The PDK used here is ASAP7 with modified .lib files: the timing, capacitance and power values were changed, while the .lef, .gds and wire RC files are unchanged. All results below are for the modified .lib, and differ from what the original PDK gives.

**src/rtl/seg_pkg.sv**
```systemverilog
// Shared constants and encodings for the 7-segment message scheduler.
package seg_pkg;

   localparam logic [4:0]  GLYPH_BLANK = 5'd31;
   localparam logic [4:0]  GLYPH_DASH  = 5'd26;
   localparam logic [19:0] BLANK_FRAME = {4{GLYPH_BLANK}};

   typedef enum logic [1:0] {
      ST_IDLE  = 2'd0,
      ST_SHOW1 = 2'd1,
      ST_SHOW2 = 2'd2,
      ST_GAP   = 2'd3
   } state_t;

   typedef enum logic [1:0] {
      OWN_BG = 2'd0,
      OWN_M1 = 2'd1,
      OWN_M2 = 2'd2
   } owner_t;

endpackage

```
**src/rtl/tick_gen.sv**
```systemverilog
// Free-running tick prescaler with synchronous clear; tick marks the wrap cycle.
module tick_gen #(
   parameter int unsigned TICK_DIV = 100000
) (
   input  logic clk,
   input  logic rst,
   input  logic clr,
   output logic tick
);

   localparam int unsigned CW = $clog2(TICK_DIV + 1);

   logic [CW-1:0] cnt;

   assign tick = (cnt == CW'(TICK_DIV - 1));

   // prescaler: 0..TICK_DIV-1, restarted by clr
   always_ff @(posedge clk or posedge rst) begin
      if (rst)
         cnt <= '0;
      else if (clr || tick)
         cnt <= '0;
      else
         cnt <= cnt + 1'b1;
   end

endmodule

```
**src/rtl/seg_msg_sched.sv**
```systemverilog
// Arbitrates the shared 4-digit glyph bus between a background frame and two messages.
module seg_msg_sched
   import seg_pkg::*;
#(
   parameter int unsigned TICK_DIV = 100000,
   parameter int unsigned HOLD_TK  = 1500,
   parameter int unsigned BLINK_TK = 250,
   parameter int unsigned GAP_TK   = 1
) (
   input  logic        clk,
   input  logic        rst,
   input  logic [19:0] bg_num,
   input  logic        m1_req,
   input  logic [19:0] m1_num,
   input  logic        m1_blink,
   output logic        m1_ack,
   output logic        m1_done,
   input  logic        m2_req,
   input  logic [19:0] m2_num,
   input  logic        m2_blink,
   output logic        m2_ack,
   output logic        m2_done,
   output logic [19:0] num,
   output logic [1:0]  owner,
   output logic        busy
);

   localparam int unsigned HW = $clog2(HOLD_TK + 1);
   localparam int unsigned GW = $clog2(GAP_TK + 1);
   localparam int unsigned BW = $clog2(BLINK_TK + 1);

   state_t        state, state_nx;
   logic          tick, grant1, grant2, grant;
   logic          in_show, hold_end, gap_end, blink_flip;
   logic [HW-1:0] hold_cnt;
   logic [GW-1:0] gap_cnt;
   logic [BW-1:0] blink_cnt;
   logic          phase, phase_nx;
   logic [19:0]   frame, frame_nx;
   logic          blink_en, blink_en_nx;
   logic [19:0]   num_d;
   owner_t        owner_d;
   logic          busy_d;

   assign in_show    = (state == ST_SHOW1) || (state == ST_SHOW2);
   assign grant1     = (state == ST_IDLE) && m1_req;
   assign grant2     = (state == ST_IDLE) && !m1_req && m2_req;
   assign grant      = grant1 || grant2;
   assign hold_end   = tick && (hold_cnt == HW'(HOLD_TK - 1));
   assign gap_end    = tick && (gap_cnt == GW'(GAP_TK - 1));
   assign blink_flip = tick && (blink_cnt == BW'(BLINK_TK - 1));

   tick_gen #(.TICK_DIV(TICK_DIV)) u_tick (
      .clk  (clk),
      .rst  (rst),
      .clr  (grant),
      .tick (tick)
   );

   // state register
   always_ff @(posedge clk or posedge rst) begin
      if (rst)
         state <= ST_IDLE;
      else
         state <= state_nx;
   end

   // next-state: fixed priority m1 over m2, no preemption once showing
   always_comb begin
      state_nx = state;
      case (state)
         ST_IDLE: begin
            if (m1_req)
               state_nx = ST_SHOW1;
            else if (m2_req)
               state_nx = ST_SHOW2;
         end
         ST_SHOW1, ST_SHOW2: if (hold_end) state_nx = ST_GAP;
         ST_GAP:             if (gap_end)  state_nx = ST_IDLE;
         default:            state_nx = ST_IDLE;
      endcase
   end

   // outputs: decoded from the next state so the registered bus lands in step with the state
   always_comb begin
      frame_nx    = frame;
      blink_en_nx = blink_en;
      phase_nx    = phase;
      if (grant1) begin
         frame_nx    = m1_num;
         blink_en_nx = m1_blink;
      end else if (grant2) begin
         frame_nx    = m2_num;
         blink_en_nx = m2_blink;
      end
      if (grant)
         phase_nx = 1'b1;
      else if (in_show && blink_flip)
         phase_nx = ~phase;

      num_d   = bg_num;
      owner_d = OWN_BG;
      case (state_nx)
         ST_SHOW1: begin
            owner_d = OWN_M1;
            num_d   = (blink_en_nx && !phase_nx) ? BLANK_FRAME : frame_nx;
         end
         ST_SHOW2: begin
            owner_d = OWN_M2;
            num_d   = (blink_en_nx && !phase_nx) ? BLANK_FRAME : frame_nx;
         end
         default: ;
      endcase
      busy_d  = (state_nx != ST_IDLE);
      m1_done = (state == ST_SHOW1) && hold_end;
      m2_done = (state == ST_SHOW2) && hold_end;
   end

   // hold/gap/blink counters and the latched message
   always_ff @(posedge clk or posedge rst) begin
      if (rst) begin
         hold_cnt  <= '0;
         gap_cnt   <= '0;
         blink_cnt <= '0;
         phase     <= 1'b1;
         frame     <= BLANK_FRAME;
         blink_en  <= 1'b0;
      end else begin
         frame    <= frame_nx;
         blink_en <= blink_en_nx;
         phase    <= phase_nx;
         if (grant) begin
            hold_cnt  <= '0;
            blink_cnt <= '0;
         end else if (in_show && tick) begin
            hold_cnt  <= hold_end   ? '0 : hold_cnt + 1'b1;
            blink_cnt <= blink_flip ? '0 : blink_cnt + 1'b1;
         end
         if (state != ST_GAP)
            gap_cnt <= '0;
         else if (tick)
            gap_cnt <= gap_cnt + 1'b1;
      end
   end

   // registered display bus, owner/busy and grant acknowledges
   always_ff @(posedge clk or posedge rst) begin
      if (rst) begin
         num    <= BLANK_FRAME;
         owner  <= OWN_BG;
         busy   <= 1'b0;
         m1_ack <= 1'b0;
         m2_ack <= 1'b0;
      end else begin
         num    <= num_d;
         owner  <= owner_d;
         busy   <= busy_d;
         m1_ack <= grant1;
         m2_ack <= grant2;
      end
   end

endmodule
```
**config.mk**
```make
export PLATFORM = asap7
export DESIGN_NAME = seg_msg_sched
export DESIGN_NICKNAME = d
export VERILOG_FILES = /design/src/rtl/seg_pkg.sv /design/src/rtl/tick_gen.sv /design/src/rtl/seg_msg_sched.sv
export SDC_FILE = /design/constraint.sdc
export NUM_CORES = 1
export LEC_CHECK = 0
export BUFFER_PORTS_ARGS = -buffer_cell BUFx2_ASAP7_75t_R
export CAP_MARGIN = 10
export CORE_MARGIN = 2
export CORE_UTILIZATION = 51
export CORNER = TC
export DETAILED_ROUTE_END_ITERATION = 10
export GPL_TIMING_DRIVEN = 0
export PLACE_DENSITY_LB_ADDON = 0.12
export SLEW_MARGIN = 20
export SYNTH_ARGS = -nofsm -noshare
export SYNTH_HDL_FRONTEND = slang
export SYNTH_HIERARCHICAL = 1
export SYNTH_MINIMUM_KEEP_SIZE = 0
export SYNTH_SLANG_ARGS = --single-unit
export TC_NLDM_LIB_FILES = /design/modified/asap7sc7p5t_AO_RVT_TT_nldm_211120.lib /design/modified/asap7sc7p5t_INVBUF_RVT_TT_nldm_220122.lib /design/modified/asap7sc7p5t_OA_RVT_TT_nldm_211120.lib /design/modified/asap7sc7p5t_SIMPLE_RVT_TT_nldm_211120.lib /design/modified/asap7sc7p5t_SEQ_RVT_TT_nldm_220123.lib
```
**constraint.sdc**
```tcl
# times in ps, capacitances in fF
create_clock -name clk -period 400 [get_ports clk]
set_input_delay 20 -clock clk [delete_from_list [all_inputs] [get_ports clk]]
set_output_delay 20 -clock clk [all_outputs]
set_load 5 [all_outputs]
```
**asap7_excerpts/config.mk**
```make
# Some lines of asap7/config.mk
# A value set with ?= is a default, which the design's own settings replace.
export DONT_USE_CELLS          = *x1p*_ASAP7* *xp*_ASAP7*
export DONT_USE_CELLS          += SDF* ICG*
export MIN_ROUTING_LAYER       ?= M2
export MIN_CLK_ROUTING_LAYER   ?= M4
export MAX_ROUTING_LAYER       ?= M7
```
**asap7_excerpts/tech.lef**
```lef
# Some lines of asap7/lef/asap7_tech_1x_201209.lef
LAYER M2
  TYPE ROUTING ;
  DIRECTION HORIZONTAL ;
  WIDTH 0.018 ;
  PITCH 0.045 0.036 ;
END M2
LAYER M3
  TYPE ROUTING ;
  DIRECTION VERTICAL ;
  PITCH 0.036 ;
  WIDTH 0.018 ;
END M3
LAYER M4
  TYPE ROUTING ;
  DIRECTION HORIZONTAL ;
  PITCH 0.048 ;
  WIDTH 0.024 ;
END M4
LAYER M5
  TYPE ROUTING ;
  DIRECTION VERTICAL ;
  PITCH 0.048 ;
  WIDTH 0.024 ;
END M5
LAYER M6
  TYPE ROUTING ;
  DIRECTION HORIZONTAL ;
  PITCH 0.064 ;
  WIDTH 0.032 ;
END M6
LAYER M7
  TYPE ROUTING ;
  DIRECTION VERTICAL ;
  PITCH 0.064 ;
  WIDTH 0.032 ;
  TYPE ROUTING ;
  DIRECTION VERTICAL ;
END M7
# Some lines of asap7/lef/asap7sc7p5t_28_R_1x_220121a.lef
SITE asap7sc7p5t
  CLASS CORE ;
  SIZE 0.054 BY 0.270 ;
END asap7sc7p5t
```
**asap7_excerpts/setRC.tcl**
```tcl
# Some lines of asap7/setRC.tcl
# Resistance in kohm and capacitance in fF, per um of wire. Final timing uses extracted values instead.
set_layer_rc -layer M2 -resistance 4.62311E-02 -capacitance 1.84542E-01
set_layer_rc -layer M3 -resistance 3.63251E-02 -capacitance 1.53955E-01
set_layer_rc -layer M4 -resistance 2.03083E-02 -capacitance 1.89434E-01
set_layer_rc -layer M5 -resistance 1.93005E-02 -capacitance 1.71593E-01
set_layer_rc -layer M6 -resistance 1.18619E-02 -capacitance 1.76146E-01
set_layer_rc -layer M7 -resistance 1.25311E-02 -capacitance 1.47030E-01
set_wire_rc -signal -resistance 3.23151E-02 -capacitance 1.73323E-01
set_wire_rc -clock -resistance 5.13971E-02 -capacitance 1.44549E-01
```
**asap7_excerpts/modified/cells.lib**
```liberty
/* modified .lib (not the original values) */
/* Excerpt of the modified library that the flow read. Cells: for some kinds of gate, the type with
   the most instances after synthesis (run 1). Some cells of the worst setup path after synthesis
   (run 1) are included. Delay tables are given for some arcs of that path, cut to the rows and
   columns near its slews and loads. Of an arc's conditions, only those that set its delay on the
   path are kept. The other tables are samples, cut to their first index points. All files have the
   units and conditions of the first. Everything else is left out. */
/* /design/modified/asap7sc7p5t_AO_RVT_TT_nldm_211120.lib (modified) */
library (asap7sc7p5t_AO_RVT_TT_nldm_211120) {
  delay_model : table_lookup;
  capacitive_load_unit (1,ff);
  leakage_power_unit : "1pW";
  time_unit : "1ps";
  voltage_unit : "1V";
  nom_voltage : 0.7;
  lu_table_template (delay_template_7x7_x1) {
    variable_1 : input_net_transition;
    variable_2 : total_output_net_capacitance;
  }
  power_lut_template (power_template_7x7_x1) {
    variable_1 : input_transition_time;
    variable_2 : total_output_net_capacitance;
  }
  cell (AO221x1_ASAP7_75t_R) {
    area : 0.1458;
    leakage_power () {
      value : 106.784;
    }
    pin (Y) {
      direction : output;
      function : "(A1 * A2) + (B1 * B2) + (C)";
      internal_power () {
        related_pin : "C";
        when : "(!A1 * !A2 * !B1 * !B2)";
        rise_power (power_template_7x7_x1) {
          index_1 ("5, 10, 20");
          index_2 ("0.72, 1.44");
          values ( \
            "0.0841707, 0.0875551", \
            "0.0821484, 0.0853876", \
            "0.0782148, 0.0805146" \
          );
        }
      }
    }
    pin (A1) {
      direction : input;
      capacitance : 0.424719;
    }
    pin (A2) {
      direction : input;
      capacitance : 0.393845;
    }
    pin (B1) {
      direction : input;
      capacitance : 0.466052;
    }
    pin (B2) {
      direction : input;
      capacitance : 0.436459;
    }
    pin (C) {
      direction : input;
      capacitance : 0.433492;
    }
  }
  cell (AO32x1_ASAP7_75t_R) {
    area : 0.11664;
    pin (Y) {
      direction : output;
      function : "(A1 * A2 * A3) + (B1 * B2)";
      timing () {
        related_pin : "B1";
        timing_sense : positive_unate;
        timing_type : combinational;
        when : "(A1 * A2 * !A3 * B2)";
        cell_rise (delay_template_7x7_x1) {
          index_1 ("10, 20");
          index_2 ("0.72, 1.44");
          values ( \
            "22.2017, 25.8029", \
            "25.0184, 28.5886" \
          );
        }
      }
    }
    pin (A1) {
      direction : input;
      capacitance : 0.452159;
    }
    pin (A2) {
      direction : input;
      capacitance : 0.375185;
    }
    pin (A3) {
      direction : input;
      capacitance : 0.418794;
    }
    pin (B1) {
      direction : input;
      capacitance : 0.398746;
    }
    pin (B2) {
      direction : input;
      capacitance : 0.36102;
    }
  }
}
/* /design/modified/asap7sc7p5t_INVBUF_RVT_TT_nldm_220122.lib (modified) */
library (asap7sc7p5t_INVBUF_RVT_TT_nldm_211120) {
  lu_table_template (delay_template_7x7_x1) {
    variable_1 : input_net_transition;
    variable_2 : total_output_net_capacitance;
  }
  cell (BUFx2_ASAP7_75t_R) {
    area : 0.0729;
    leakage_power () {
      value : 117.326;
    }
    pin (Y) {
      direction : output;
      function : "A";
    }
    pin (A) {
      direction : input;
      capacitance : 0.518251;
    }
  }
  cell (BUFx3_ASAP7_75t_R) {
    area : 0.08748;
    pin (Y) {
      direction : output;
      function : "A";
      timing () {
        related_pin : "A";
        timing_sense : positive_unate;
        timing_type : combinational;
        cell_rise (delay_template_7x7_x1) {
          index_1 ("10, 20");
          index_2 ("2.88, 5.76, 11.52");
          values ( \
            "21.2584, 25.8568, 34.4512", \
            "24.82, 29.3875, 37.8897" \
          );
        }
      }
    }
    pin (A) {
      direction : input;
      capacitance : 0.610702;
    }
  }
  cell (INVx1_ASAP7_75t_R) {
    area : 0.04374;
    leakage_power () {
      value : 58.321;
    }
    pin (Y) {
      direction : output;
      function : "!A";
      timing () {
        related_pin : "A";
        timing_sense : negative_unate;
        timing_type : combinational;
        cell_rise (delay_template_7x7_x1) {
          index_1 ("20, 40, 80");
          index_2 ("2.88, 5.76");
          values ( \
            "16.9317, 25.966", \
            "22.5889, 31.9695", \
            "30.9926, 43.4557" \
          );
        }
      }
    }
    pin (A) {
      direction : input;
      capacitance : 0.409152;
    }
  }
}
/* /design/modified/asap7sc7p5t_OA_RVT_TT_nldm_211120.lib (modified) */
library (asap7sc7p5t_OA_RVT_TT_nldm_211120) {
  lu_table_template (delay_template_7x7_x1) {
    variable_1 : input_net_transition;
    variable_2 : total_output_net_capacitance;
  }
  power_lut_template (power_template_7x7_x1) {
    variable_1 : input_transition_time;
    variable_2 : total_output_net_capacitance;
  }
  cell (OA22x2_ASAP7_75t_R) {
    area : 0.1458;
    leakage_power () {
      value : 225.183;
    }
    pin (Y) {
      direction : output;
      function : "(A1 * B1) + (A1 * B2) + (A2 * B1) + (A2 * B2)";
      timing () {
        related_pin : "B1";
        timing_sense : positive_unate;
        timing_type : combinational;
        when : "(A1 * !A2 * !B2)";
        cell_rise (delay_template_7x7_x1) {
          index_1 ("20, 40, 80");
          index_2 ("1.44, 2.88");
          values ( \
            "22.148, 25.2782", \
            "25.8044, 28.975", \
            "31.3119, 34.5617" \
          );
        }
      }
      internal_power () {
        related_pin : "B2";
        when : "(!A1 * A2 * !B1)";
        rise_power (power_template_7x7_x1) {
          index_1 ("5, 10");
          index_2 ("1.44, 2.88");
          values ( \
            "0.143804, 0.150802", \
            "0.14092, 0.147653" \
          );
        }
      }
    }
    pin (A1) {
      direction : input;
      capacitance : 0.552707;
    }
    pin (A2) {
      direction : input;
      capacitance : 0.591722;
    }
    pin (B1) {
      direction : input;
      capacitance : 0.505154;
    }
    pin (B2) {
      direction : input;
      capacitance : 0.560206;
    }
  }
}
/* /design/modified/asap7sc7p5t_SIMPLE_RVT_TT_nldm_211120.lib (modified) */
library (asap7sc7p5t_SIMPLE_RVT_TT_nldm_211120) {
  lu_table_template (delay_template_7x7_x1) {
    variable_1 : input_net_transition;
    variable_2 : total_output_net_capacitance;
  }
  cell (AND3x1_ASAP7_75t_R) {
    area : 0.08748;
    leakage_power () {
      value : 113.859;
    }
    pin (Y) {
      direction : output;
      function : "(A * B * C)";
      timing () {
        related_pin : "A";
        timing_sense : positive_unate;
        timing_type : combinational;
        cell_rise (delay_template_7x7_x1) {
          index_1 ("5, 10, 20");
          index_2 ("0.72, 1.44");
          values ( \
            "24.5316, 28.7679", \
            "25.9829, 30.2721", \
            "29.1929, 33.3589" \
          );
        }
      }
    }
    pin (A) {
      direction : input;
      capacitance : 0.548472;
    }
    pin (B) {
      direction : input;
      capacitance : 0.514304;
    }
    pin (C) {
      direction : input;
      capacitance : 0.51363;
    }
  }
  cell (NAND2x1_ASAP7_75t_R) {
    area : 0.08748;
    leakage_power () {
      value : 110.395;
    }
    pin (Y) {
      direction : output;
      function : "(!A) + (!B)";
      timing () {
        related_pin : "B";
        timing_sense : negative_unate;
        timing_type : combinational;
        cell_fall (delay_template_7x7_x1) {
          index_1 ("20, 40");
          index_2 ("0.72, 1.44");
          values ( \
            "10.8287, 13.8953", \
            "13.6779, 17.9132" \
          );
        }
      }
    }
    pin (A) {
      direction : input;
      capacitance : 0.950576;
    }
    pin (B) {
      direction : input;
      capacitance : 0.950718;
    }
  }
  cell (NOR2x1_ASAP7_75t_R) {
    area : 0.08748;
    leakage_power () {
      value : 51.6996;
    }
    pin (Y) {
      direction : output;
      function : "(!A * !B)";
    }
    pin (A) {
      direction : input;
      capacitance : 0.791074;
    }
    pin (B) {
      direction : input;
      capacitance : 0.803572;
    }
  }
  cell (NOR3x1_ASAP7_75t_R) {
    area : 0.16038;
    pin (Y) {
      direction : output;
      function : "(!A * !B * !C)";
      timing () {
        related_pin : "C";
        timing_sense : negative_unate;
        timing_type : combinational;
        cell_rise (delay_template_7x7_x1) {
          index_1 ("10, 20, 40");
          index_2 ("0.72, 1.44");
          values ( \
            "14.0272, 17.0546", \
            "16.4284, 19.5605", \
            "19.5967, 23.1397" \
          );
        }
      }
    }
    pin (A) {
      direction : input;
      capacitance : 1.03951;
    }
    pin (B) {
      direction : input;
      capacitance : 1.00979;
    }
    pin (C) {
      direction : input;
      capacitance : 0.975808;
    }
  }
  cell (OR3x1_ASAP7_75t_R) {
    area : 0.08748;
    leakage_power () {
      value : 72.1141;
    }
    pin (Y) {
      direction : output;
      function : "(A) + (B) + (C)";
    }
    pin (A) {
      direction : input;
      capacitance : 0.396311;
    }
    pin (B) {
      direction : input;
      capacitance : 0.370552;
    }
    pin (C) {
      direction : input;
      capacitance : 0.370743;
    }
  }
  cell (OR4x1_ASAP7_75t_R) {
    area : 0.10206;
    pin (Y) {
      direction : output;
      function : "(A) + (B) + (C) + (D)";
      timing () {
        related_pin : "D";
        timing_sense : positive_unate;
        timing_type : combinational;
        cell_fall (delay_template_7x7_x1) {
          index_1 ("10, 20");
          index_2 ("0.72, 1.44");
          values ( \
            "40.6994, 45.0822", \
            "42.7129, 47.1183" \
          );
        }
      }
    }
    pin (A) {
      direction : input;
      capacitance : 0.399437;
    }
    pin (B) {
      direction : input;
      capacitance : 0.369743;
    }
    pin (C) {
      direction : input;
      capacitance : 0.367011;
    }
    pin (D) {
      direction : input;
      capacitance : 0.380045;
    }
  }
  cell (TIEHIx1_ASAP7_75t_R) {
    area : 0.04374;
    leakage_power () {
      value : 0.903138;
    }
    pin (H) {
      direction : output;
      function : "1";
    }
  }
  cell (XNOR2x2_ASAP7_75t_R) {
    area : 0.16038;
    leakage_power () {
      value : 184.499;
    }
    pin (Y) {
      direction : output;
      function : "(A * B) + (!A * !B)";
      timing () {
        related_pin : "A";
        timing_sense : positive_unate;
        timing_type : combinational;
        when : "B";
        cell_rise (delay_template_7x7_x1) {
          index_1 ("5, 10, 20");
          index_2 ("1.44, 2.88, 5.76");
          values ( \
            "17.205, 20.1086, 25.0949", \
            "18.1121, 21.0153, 26.0027", \
            "19.8784, 22.772, 27.7408" \
          );
        }
      }
    }
    pin (A) {
      direction : input;
      capacitance : 0.81703;
    }
    pin (B) {
      direction : input;
      capacitance : 0.789892;
    }
  }
}
/* /design/modified/asap7sc7p5t_SEQ_RVT_TT_nldm_220123.lib (modified) */
library (asap7sc7p5t_SEQ_RVT_TT_nldm_220123) {
  lu_table_template (delay_template_7x7) {
    variable_1 : input_net_transition;
    variable_2 : total_output_net_capacitance;
  }
  power_lut_template (passive_power_template_7x1) {
    variable_1 : input_transition_time;
  }
  cell (DFFASRHQNx1_ASAP7_75t_R) {
    area : 0.37908;
    leakage_power () {
      value : 219.302;
    }
    pin (QN) {
      direction : output;
      function : "IQN";
      timing () {
        related_pin : "CLK";
        timing_sense : non_unate;
        timing_type : rising_edge;
        cell_rise (delay_template_7x7) {
          index_1 ("5, 10");
          index_2 ("1.44, 2.88, 5.76");
          values ( \
            "47.437, 54.6013, 66.4513", \
            "48.8843, 56.0535, 67.9043" \
          );
        }
      }
    }
    pin (CLK) {
      direction : input;
      capacitance : 0.425867;
      internal_power () {
        when : "(!D * !RESETN * !SETN * !QN)";
        rise_power (passive_power_template_7x1) {
          index_1 ("5, 10, 20");
          values ( \
            "0.229632, 0.227133, 0.222936" \
          );
        }
      }
    }
    pin (D) {
      direction : input;
      capacitance : 0.516745;
    }
    pin (RESETN) {
      direction : input;
      capacitance : 0.680607;
    }
    pin (SETN) {
      direction : input;
      capacitance : 0.993094;
    }
    ff (IQN,IQNN) {
      clear : "!SETN";
      clocked_on : "CLK";
      next_state : "!D";
      preset : "!RESETN";
    }
  }
}
```
Results with the modified .lib:
### The excerpt's cells in the synthesized netlist (run 1)

Cells by type
* DFFASRHQNx1: count 86, total area 32.601 µm²
* INVx1: count 61, total area 2.668 µm²
* BUFx2: count 34, total area 2.479 µm²
* NOR2x1: count 23, total area 2.012 µm²
* AO221x1: count 21, total area 3.062 µm²
* AND3x1: count 21, total area 1.837 µm²
* OA22x2: count 20, total area 2.916 µm²
* OR3x1: count 19, total area 1.662 µm²
* OR4x1: count 16, total area 1.633 µm²
* NAND2x1: count 11, total area 0.962 µm²
* XNOR2x2: count 9, total area 1.443 µm²
* BUFx3: count 6, total area 0.525 µm²
* NOR3x1: count 3, total area 0.481 µm²
* AO32x1: count 3, total area 0.350 µm²
* TIEHIx1: count 2, total area 0.087 µm²
* types not in the excerpt (16): count 79, total area 8.967 µm²
* total: count 414, total area 63.685 µm²

### Cell delays on the worst setup path before layout (run 1)

No wires, ideal clock.

* path kind: register to register
* clock arrival at the launching flip-flop: 0.0 ps

Arc by arc
* DFFASRHQNx1: pins CLK -> QN, transitions rise -> rise, input transition 0.0 ps, load 3.32 fF, cell delay 55.0 ps, output arrival 55.0 ps
* INVx1: pins A -> Y, transitions rise -> fall, input transition 36.1 ps, load 1.19 fF, cell delay 12.4 ps, output arrival 67.3 ps
* OR4x1: pins D -> Y, transitions fall -> fall, input transition 13.4 ps, load 0.34 fF, cell delay 39.1 ps, output arrival 106.4 ps
* OR5x1: pins E -> Y, transitions fall -> fall, input transition 12.4 ps, load 0.98 fF, cell delay 52.5 ps, output arrival 158.9 ps
* NOR3x1: pins C -> Y, transitions fall -> rise, input transition 19.6 ps, load 0.96 fF, cell delay 17.4 ps, output arrival 176.2 ps
* BUFx3: pins A -> Y, transitions rise -> rise, input transition 19.0 ps, load 6.47 fF, cell delay 30.1 ps, output arrival 206.3 ps
* NAND2x1: pins B -> Y, transitions rise -> fall, input transition 25.2 ps, load 0.37 fF, cell delay 9.9 ps, output arrival 216.2 ps
* OR3x1: pins C -> Y, transitions fall -> fall, input transition 11.1 ps, load 1.10 fF, cell delay 33.7 ps, output arrival 249.9 ps
* OR4x1: pins C -> Y, transitions fall -> fall, input transition 16.0 ps, load 2.14 fF, cell delay 49.2 ps, output arrival 299.1 ps
* INVx1: pins A -> Y, transitions fall -> rise, input transition 25.7 ps, load 5.73 fF, cell delay 27.6 ps, output arrival 326.7 ps
* AO211x2: pins B -> Y, transitions rise -> rise, input transition 42.9 ps, load 1.76 fF, cell delay 32.6 ps, output arrival 359.3 ps
* AO32x1: pins B1 -> Y, transitions rise -> rise, input transition 13.3 ps, load 1.22 fF, cell delay 25.6 ps, output arrival 384.9 ps
* BUFx3: pins A -> Y, transitions rise -> rise, input transition 16.4 ps, load 5.05 fF, cell delay 27.0 ps, output arrival 411.9 ps
* OA22x2: pins B1 -> Y, transitions rise -> rise, input transition 20.8 ps, load 0.52 fF, cell delay 20.3 ps, output arrival 432.2 ps

* arrival: 432.2 ps
* data required time: 384.4 ps
* slack: -47.8 ps

Results with the modified .lib:
==> results of run 1 <==
==> through the flow <==
stage | instances | area, um^2 | hold slack [ps] | setup TNS (ps)
floorplan | 498 | 67.6 | 28.8 | -228
global placement | 670 | 76.6 | 46.9 | -470
detailed placement | 672 | 77.3 | 47.1 | -505
CTS | 777 | 85.9 | 1.47 | -230
global route | 781 | 86.5 | 0.750 | -498
finish | 781 | 86.5 | 3.35 | -187
==> cell usage after synthesis, types with 6 or more instances <==
cell type	count
DFFASRHQNx1	86
NAND2x1	11
OR5x1	6
OA22x2	20
AND2x2	16
AO221x1	21
XNOR2x2	9
OR2x2	9
BUFx2	34
OAI21x1	14
OR3x1	19
OA21x2	6
NOR2x1	23
AND3x1	21
OR4x1	16
INVx1	61
BUFx3	6
==> layer usage <==
| metal | track usage | vias to the layer above | share of wire |
|---|---|---|---|
| M7 | 0 | - | 0 |
| M5 | 0.0280 | 0 | 0.047 |
| M4 | 0.0238 | 53 | 0.11 |
| M1 | - | 1870 | - |
| M2 | 0.167 | 2605 | 0.37 |
| M6 | 0 | 0 | 0 |
| M3 | 0.144 | 316 | 0.47 |
==> layout make-up <==
| class | instances | area [um^2] | share of cell area |
|---|---|---|---|
| tie cells | 86 | 3.76 | 0.0435 |
| multi-input cells | 221 | 25.0 | 0.289 |
| flip-flops and latches | 86 | 32.6 | 0.377 |
| inverters | 62 | 2.80 | 0.0324 |
| clock inverters | 3 | 0.452 | 0.00522 |
| clock buffers | 12 | 1.47 | 0.0170 |
| repair buffers | 189 | 14.6 | 0.168 |
| plain buffers | 42 | 3.51 | 0.0406 |
| well taps | 80 | 2.33 | 0.0270 |
==> worst reg2reg max path, stage by stage (launching register included) <==
cell and delay, ps:
DFFASRHQNx1 55, INVx2 8, OR4x1 33, OR5x1 48
NOR3x1 19, BUFx6f 25, NAND2x1 9, OR3x1 33
OR4x1 48, INVx2 13, AO211x2 25, AO32x1 31
BUFx6f 27, OA22x2 23
==> power groups by stage <==
| stage | Combinational, mW | Clock [mW] | Sequential [mW] |
|---|---|---|---|
| 6_report | 0.0486 | 0.152 | 0.157 |
| 2_1_floorplan | 0.0190 | 0 | 0.162 |
| 3_3_place_gp | 0.0349 | 0 | 0.162 |
| 3_5_place_dp | 0.0376 | 0 | 0.162 |
| 5_1_grt | 0.0511 | 0.161 | 0.157 |
| 4_1_cts | 0.0483 | 0.154 | 0.157 |
==> state kept, by name, indices dropped and copies added (netlist names) <==
register and cells:
blink_cnt 8, blink_en 1, busy 1, frame 20, gap_cnt 1, hold_cnt 11, m1_ack 1, m2_ack 1
num 20, owner 2, phase 1, state 2, u_tick/cnt 17
==> cell families after synthesis <==
group                  count (synthesis)
flip-flops                            86
AND/OR/NAND/NOR                      126
XOR/XNOR                              14
AO/OA/AOI/OAI                         81
buffers and inverters                105
other                                  2
==> worst max-delay path by stage <==
stage                              start      end  slack (ps)  cells after the start
after floorplan           u_tick/cnt[11]   num[0]         -11                     13
after global placement    u_tick/cnt[11]   num[4]         -23                     13
after detailed placement  u_tick/cnt[11]  num[11]         -25                     13
after CTS                 u_tick/cnt[11]   num[8]         -12                     13
after global routing      u_tick/cnt[11]   num[8]         -25                     13
final                     u_tick/cnt[11]   num[8]         -12                     13
==> timing repair <==
action                                 4_1_cts  5_1_grt
hold buffers                                84        0
pin swaps                                    2        1
setup buffers                                6        5
setup endpoints to repair                   26       23
endpoints found under the hold margin       80        0
resized for setup                            3        6
==> summary.txt, run 1 <==
Syn. warnings: 33
share of cells above drive strength 1: 0.468
CP cell instances: INVx2, OR4x1, OR5x1, NOR3x1, BUFx6f, NAND2x1, OR3x1, OR4x1, INVx2, AO211x2, AO32x1, BUFx6f, OA22x2
I/O pins: 93
complex-gate fraction of the synthesized area: 0.171
GRT Residual Overflow: 0
most frequent cells in the layout: BUFx2, DFFASRHQNx1, TIEHIx1, INVx1, NOR2x1
PnR worst setup slack: -11.7 ps
slew margin rel.: 0.654
Synth Instances: 414
WP data required: 454 ps
Fillers: 592
first-pass GRT wire length: 2250 um
GRT Total Usage: 0.0740
register share of total power: 0.438
Via-to-Cell Ratio: 6.20
Tot Pwr: 358 uW
Nets: 763
internal power: 255 uW
most common cell after layout, fill and taps aside: BUFx2
slew at the pin closest to its max-slew limit: 111 ps
Max Root-Sink Buffers: 2
maximum clock frequency: 2430 MHz
asr flop ratio synth: 1.00
FF-to-FF setup slack: -12 ps
CTS sink cnt: 86
largest net degree at the start of global routing: 26
Yosys reg bits: 86
worst-path fanout max: 10
vias post-DR: 4844
area of the core: 120 um^2
Clk pin slew, worst setup/hold paths: 26 ps
First-pass DRT Iterations: 4
WP buf/inv: 4
sw frac: 0.288
vias in the first global route: 4556
WL M4: 153 um
layout overhead on the synthesized area: 35.9%
area share of the largest cell type after synthesis: 0.512
post-synthesis adder-cell area fraction: 0
Detailed Route WL: 1420 um
post-DP HPWL: 996 um
PwrDens: 4130 nW/um^2
unique cell type count in the Yosys netlist: 31
Final Setup Violations: 22
Setup CP Type: flop to flop
routability cong.: 0.525
Final Hold Viols: 0
Pleak: 63.2 nW
final period utilization: 1.03
Synth area leaders: DFFASRHQNx1, AO221x1, OA22x2
largest family of logic cells by synthesized area: simple AND/OR/NAND/NOR gates
Gate power share: 0.136
Die Wd: 15.2 um
DR iter-0 viols: 125
Worst Reg-to-Reg Cells: 13
antenna-violating nets left: 0
Util after Layout: 0.724
Crit-path slowest cell: DFFASRHQNx1
reg2reg start: u_tick/cnt[11]
clock power share: 0.426
WL/cell: 1.81 um
IO buf count: 92
H-tree Lvls: 3
WL M2: 527 um
worst stage delay on the critical path: 55 ps
WL M3: 666 um
Min-Delay Path Class: primary input to flop
row count: 40
clock root buffer: BUFx4
Hold Path Cell Cnt: 4
Slew Limit Fails: 0
Critical Path Sink Type: flop
min-delay src: m1_req
ANT cells: 0
Seq/Total Area, Yosys: 0.512
Initial Utilization: 0.533
# Max-Cap Violations: 0
VDD IR-drop max: 0.00245 V
violated checks: setup timing
die height: 15.2 um
post-synthesis simple-gate area fraction: 0.184
Crit path arrival time: 465 ps
Top delay family on crit path: simple AND/OR/NAND/NOR gates
startpoint types: flop
outcome: finished with violations
Tmin final: 412 ps
Net Switching: 103 uW
Hold Path End: state[0]
Post-Syn Area per Cell: 0.154 um^2
drt drc: 0
pre-CTS setup slack: -24.7 ps
skew final: 5.08 ps
ys flop type: DFFASRHQNx1
CTS tree: built
RSZ-0062 raised after global routing: true
area leader, netlist: DFFASRHQNx1
clock latency on the worst-skew pair: 69 ps
Reg-to-Reg End: num[8]
die area: 230 um^2
XOR/XNOR Fraction of Synth Area: 0.0353
synthesized area: 63.7 um^2
CTS Buf Count: 9
No activity file was read; power rests on OpenSTA's default activity.
==> run 2: changes to the inputs <==
PLACE_DENSITY = 0.78   (was not set)
PLACE_DENSITY_LB_ADDON = not set   (was 0.12)
Results with the modified .lib:
==> run 2 against run 1 <==
Against the previous run: the flow still finishes with violations (setup timing); first-iteration DRC count rose by 56%; combinational power barely moved; sequential share of layout area fell by 0.063 points; via count rose by 4.4%; sequential cell count did not move; cell area rose by 0.17%; die area did not move; highest routed layer unchanged.
==> summary.txt, run 2 (synthesis results as in run 1) <==
outcome: finished with violations
violated checks: setup timing
total negative slack: -308 ps
vias post-DR: 5059
die height: 15.2 um
Via-to-Cell Ratio: 6.46
FF-to-FF setup slack: -16 ps
most frequent cells in the layout: BUFx2, DFFASRHQNx1, TIEHIx1, INVx1, NOR2x1
PwrDens: 4220 nW/um^2
Top delay family on crit path: simple AND/OR/NAND/NOR gates
Max Root-Sink Buffers: 2
slew margin rel.: 0.657
gr busiest metal: M2
layout overhead on the synthesized area: 36.1%
Inst Count DP: 672
Tot Pwr: 365 uW
maximum clock frequency: 2400 MHz
Nets: 765
antenna-violating nets left: 0
PnR worst setup slack: -16.1 ps
routability cong.: 0.531
WP data required: 455 ps
first-pass GRT wire length: 2300 um
Critical Path Sink Type: flop
clock latency on the worst-skew pair: 70 ps
startpoint types: flop
VDD IR-drop max: 0.00309 V
WL/cell: 1.83 um
RSZ-0062 raised after global routing: true
Slew Limit Fails: 0
final period utilization: 1.04
Non-Filler Instances: 783
H-tree Lvls: 3
area of the core: 120 um^2
Setup CP Type: flop to flop
Min-Delay Path Class: primary input to flop
largest net degree at the start of global routing: 27
clock root buffer: BUFx4
top flop regs: frame: 20 flops, num: 20 flops, u_tick/cnt: 17 flops
Crit-path slowest cell: DFFASRHQNx1
CP cell instances: INVx2, OR4x1, OR5x1, NOR3x1, BUFx6f, NAND2x2, OR3x1, OR4x1, INVx2, AO211x2, AO32x1, BUFx6f, OA22x2
I/O pins: 93
WP buf/inv: 4
Pleak: 63.3 nW
post-DP HPWL: 1020 um
# Max-Cap Violations: 0
skew final: 4.62 ps
drt drc: 0
Crit path arrival time: 471 ps
M4 GRT Util: 0.0238
M3 usage: 0.141
First-pass DRT Iterations: 4
Tmin final: 416 ps
slew at the pin closest to its max-slew limit: 110 ps
CTS Buf Count: 9
GRT Residual Overflow: 0
Final Hold Viols: 0
worst-path fanout max: 10
row count: 40
Die Wd: 15.2 um
Initial Utilization: 0.533
die area: 230 um^2
GRT Total Usage: 0.0754
Final Setup Violations: 22
share of cells above drive strength 1: 0.469
IO buf count: 92
GRT M2 Usage: 0.181
vias in the first global route: 4602
Detailed Route WL: 1430 um
Clk pin slew, worst setup/hold paths: 26 ps
worst stage delay on the critical path: 54 ps
ANT cells: 0
CTS sink cnt: 86
most common cell after layout, fill and taps aside: BUFx2
CTS tree: built
DR iter-0 viols: 195
## run 2: where the power goes
group	internal [mW]	switching (mW)
registers	0.156	0.000618
logic	0.0244	0.0241
clock network	0.0821	0.0780
## run 2: layout make-up
class,instances,area [um^2]
Fill cell,551,32.9
Sequential cell,86,32.6
Multi-Input combinational cell,221,25.0
Timing Repair Buffer,191,14.7
Tie cell,86,3.76
Buffer,42,3.51
Inverter,62,2.80
Tap cell,80,2.33
Clock buffer,12,1.62
Clock inverter,3,0.408
## run 2: worst register-to-register path, stage by stage (launching register included)
cell	delay, ps
DFFASRHQNx1	54
INVx2	8
OR4x1	33
OR5x1	48
NOR3x1	19
BUFx6f	25
NAND2x2	9
OR3x1	33
OR4x1	51
INVx2	13
AO211x2	25
AO32x1	34
BUFx6f	28
OA22x2	23
## run 2: timing repair
action,in CTS,in global routing
pin swaps,3,4
hold buffers,84,0
endpoints found under the hold margin,82,0
resized for setup,3,3
setup endpoints to repair,26,23
setup buffers,7,6
## run 2: worst paths after layout
path,startpoint,end,depth (start not counted)
max in group asynchronous,rst,frame[17],5
min,m1_req,state[0],4
min in group asynchronous,rst,blink_cnt[2],4
max,u_tick/cnt[11],num[17],13
max reg2reg,u_tick/cnt[11],num[17],13
min reg2reg,hold_cnt[9],hold_cnt[9],1
## run 2: per-stage QoR
stage	setup slack [ps]	hold WS [ps]	area, um^2	util
finish	-16.1	3.24	86.7	0.725
global route	-24.9	1.88	86.7	0.725
CTS	-12.5	0.922	86.1	0.720
detailed placement	-25.1	47.0	77.3	0.646
global placement	-21.8	46.9	76.6	0.641
floorplan	-11.4	28.8	67.6	-
## run 2: routing by layer
metal / part of all wire / wire length [um]
M4: 0.12 / 170
M6: 0 / 0
M3: 0.48 / 684
M7: 0 / 0
M5: 0.037 / 53
M2: 0.37 / 523
==> run 3: changes to the inputs <==
CELL_PAD_IN_SITES_DETAIL_PLACEMENT = 0   (was not set)
CELL_PAD_IN_SITES_GLOBAL_PLACEMENT = 1   (was not set)
CORE_UTILIZATION = 41   (was 51)
PLACE_DENSITY = not set   (was 0.78)
PLACE_DENSITY_LB_ADDON = 0.1   (was not set)
Results with the modified .lib:
==> run 3 against run 2 <==
Against the previous run: the run still ends with setup timing unresolved; wire length hardly changed; clock power increased by 7%; count of clock-buffer cells in the layout rose by 1; non-clock buffer count is 9 higher; setup slack improved by 1.4 ps; combinational power is 2% higher; critical path type unchanged.
==> summary.txt, run 3 (synthesis results as in run 1) <==
Pleak: 65.2 nW
GRT Total Usage: 0.0633
most frequent cells in the layout: BUFx2, DFFASRHQNx1, TIEHIx1, INVx1, NOR2x1
outcome: finished with violations
VDD IR-drop max: 0.00202 V
GRT Residual Overflow: 0
sw frac: 0.277
Min-Delay Path Class: primary input to flop
maximum clock frequency: 2410 MHz
WP data required: 455 ps
Reg-to-Reg End: num[6]
vias post-DR: 4872
placed instance area: 77.8 um^2
H-tree Lvls: 3
DR iter-0 viols: 201
worst-path fanout max: 6
top flop regs: frame: 20 flops, num: 20 flops, u_tick/cnt: 17 flops
slew at the pin closest to its max-slew limit: 115 ps
Nets: 774
WL M2: 612 um
most common cell after layout, fill and taps aside: BUFx2
row count: 45
Max Root-Sink Buffers: 2
CTS sink cnt: 86
routability cong.: 0.539
layout overhead on the synthesized area: 37.9%
share of cells above drive strength 1: 0.476
Initial Utilization: 0.424
violated checks: setup timing
reg2reg start: u_tick/cnt[4]
ANT cells: 0
Worst Reg-to-Reg Cells: 12
largest net degree at the start of global routing: 24
Slew Limit Fails: 0
total negative slack: -288 ps
I/O pins: 93
FF-to-FF setup slack: -15 ps
final period utilization: 1.04
PnR worst setup slack: -14.7 ps
WL M4: 113 um
First-pass DRT Iterations: 3
Net Switching: 105 uW
slew margin rel.: 0.639
multi-input logic area: 24.9 um^2
first-pass GRT wire length: 2210 um
IO buf count: 92
area of the core: 150 um^2
Die Wd: 16.5 um
Register Area: 32.6 um^2
Critical Path Sink Type: flop
Setup CP Type: flop to flop
vias in the first global route: 4513
Crit path arrival time: 470 ps
register share of total power: 0.415
WL/cell: 1.78 um
antenna-violating nets left: 0
clock latency on the worst-skew pair: 70 ps
Gate power share: 0.131
RSZ-0062 raised after global routing: true
skew final: 4.60 ps
internal power: 273 uW
Fillers: 847
Tot Pwr: 378 uW
startpoint types: flop
WL M3: 641 um
Via-to-Cell Ratio: 6.07
Critical Path Sink: num[6]
# Max-Cap Violations: 0
PwrDens: 4300 nW/um^2
Tmin final: 415 ps
die height: 16.5 um
CTS tree: built
die area: 271 um^2
clock power share: 0.454
clock root buffer: BUFx4
Final Setup Violations: 22
cell area after layout: 87.8 um^2
Clk pin slew, worst setup/hold paths: 27 ps
crit path from: u_tick/cnt[4]
pre-CTS setup slack: -26.4 ps
drt drc: 0
CTS Buf Count: 9
post-DP HPWL: 1040 um
Final Hold Viols: 0
Detailed Route WL: 1430 um
run 3: metal layers:
metal | GRT usage | share of wire
M6 | 0 | 0
M4 | 0.0148 | 0.079
M2 | 0.151 | 0.43
M3 | 0.119 | 0.45
M7 | 0 | 0
M5 | 0.0258 | 0.044
run 3: stage by stage:
step	cells	hold WS, ps	utilization
finish	802	8.08	0.585
global placement	680	46.9	0.512
floorplan	498	28.8	-
global route	802	2.37	0.585
CTS	789	0.234	0.576
detailed placement	683	45.4	0.518
run 3: repair_timing:
item,CTS,global route
pin swaps,3,21
endpoints found under the hold margin,87,3
resized for setup,3,7
endpoints found under the setup margin,26,23
setup buffers,6,10
cloned,0,2
hold buffers,85,1
run 3: area by class of cell:
class,instances,area share
sequential,86,0.371
clock buffer,13,0.0207
multi-input combinational,221,0.284
tap,90,0.0299
tie,86,0.0428
inverter,62,0.0319
buffer,43,0.0408
timing repair buffer,199,0.178
clock inverter,2,0.00149
run 3: worst max-delay path, cell delays in order (launching register included):
cell	delay, ps
DFFASRHQNx1	57
OR5x1	54
BUFx3	28
NOR3x1	21
BUFx6f	25
NAND2x1	8
OR3x1	33
OR4x1	51
INVx2	11
AO211x2	24
AO32x2	39
BUFx6f	25
OA22x2	19
run 3: power groups by stage:
stage	Sequential, mW	Clock [mW]	Combinational (mW)
2_1_floorplan	0.162	0	0.0190
3_3_place_gp	0.162	0	0.0351
3_5_place_dp	0.162	0	0.0384
4_1_cts	0.157	0.175	0.0494
5_1_grt	0.157	0.182	0.0524
6_report	0.157	0.172	0.0496
run 3: how the worst min path moves through the flow:
stage / depth (start not counted) / slack, ps / start / endpoint
5_1_grt: 4 / 2 / bg_num[7] / num[7]
6_report: 4 / 8 / bg_num[14] / num[14]
3_3_place_gp: 2 / 47 / bg_num[7] / num[7]
2_1_floorplan: 1 / 29 / rst / u_tick/cnt[0]
3_5_place_dp: 2 / 45 / rst / num[13]
4_1_cts: 4 / 0.2 / rst / num[13]
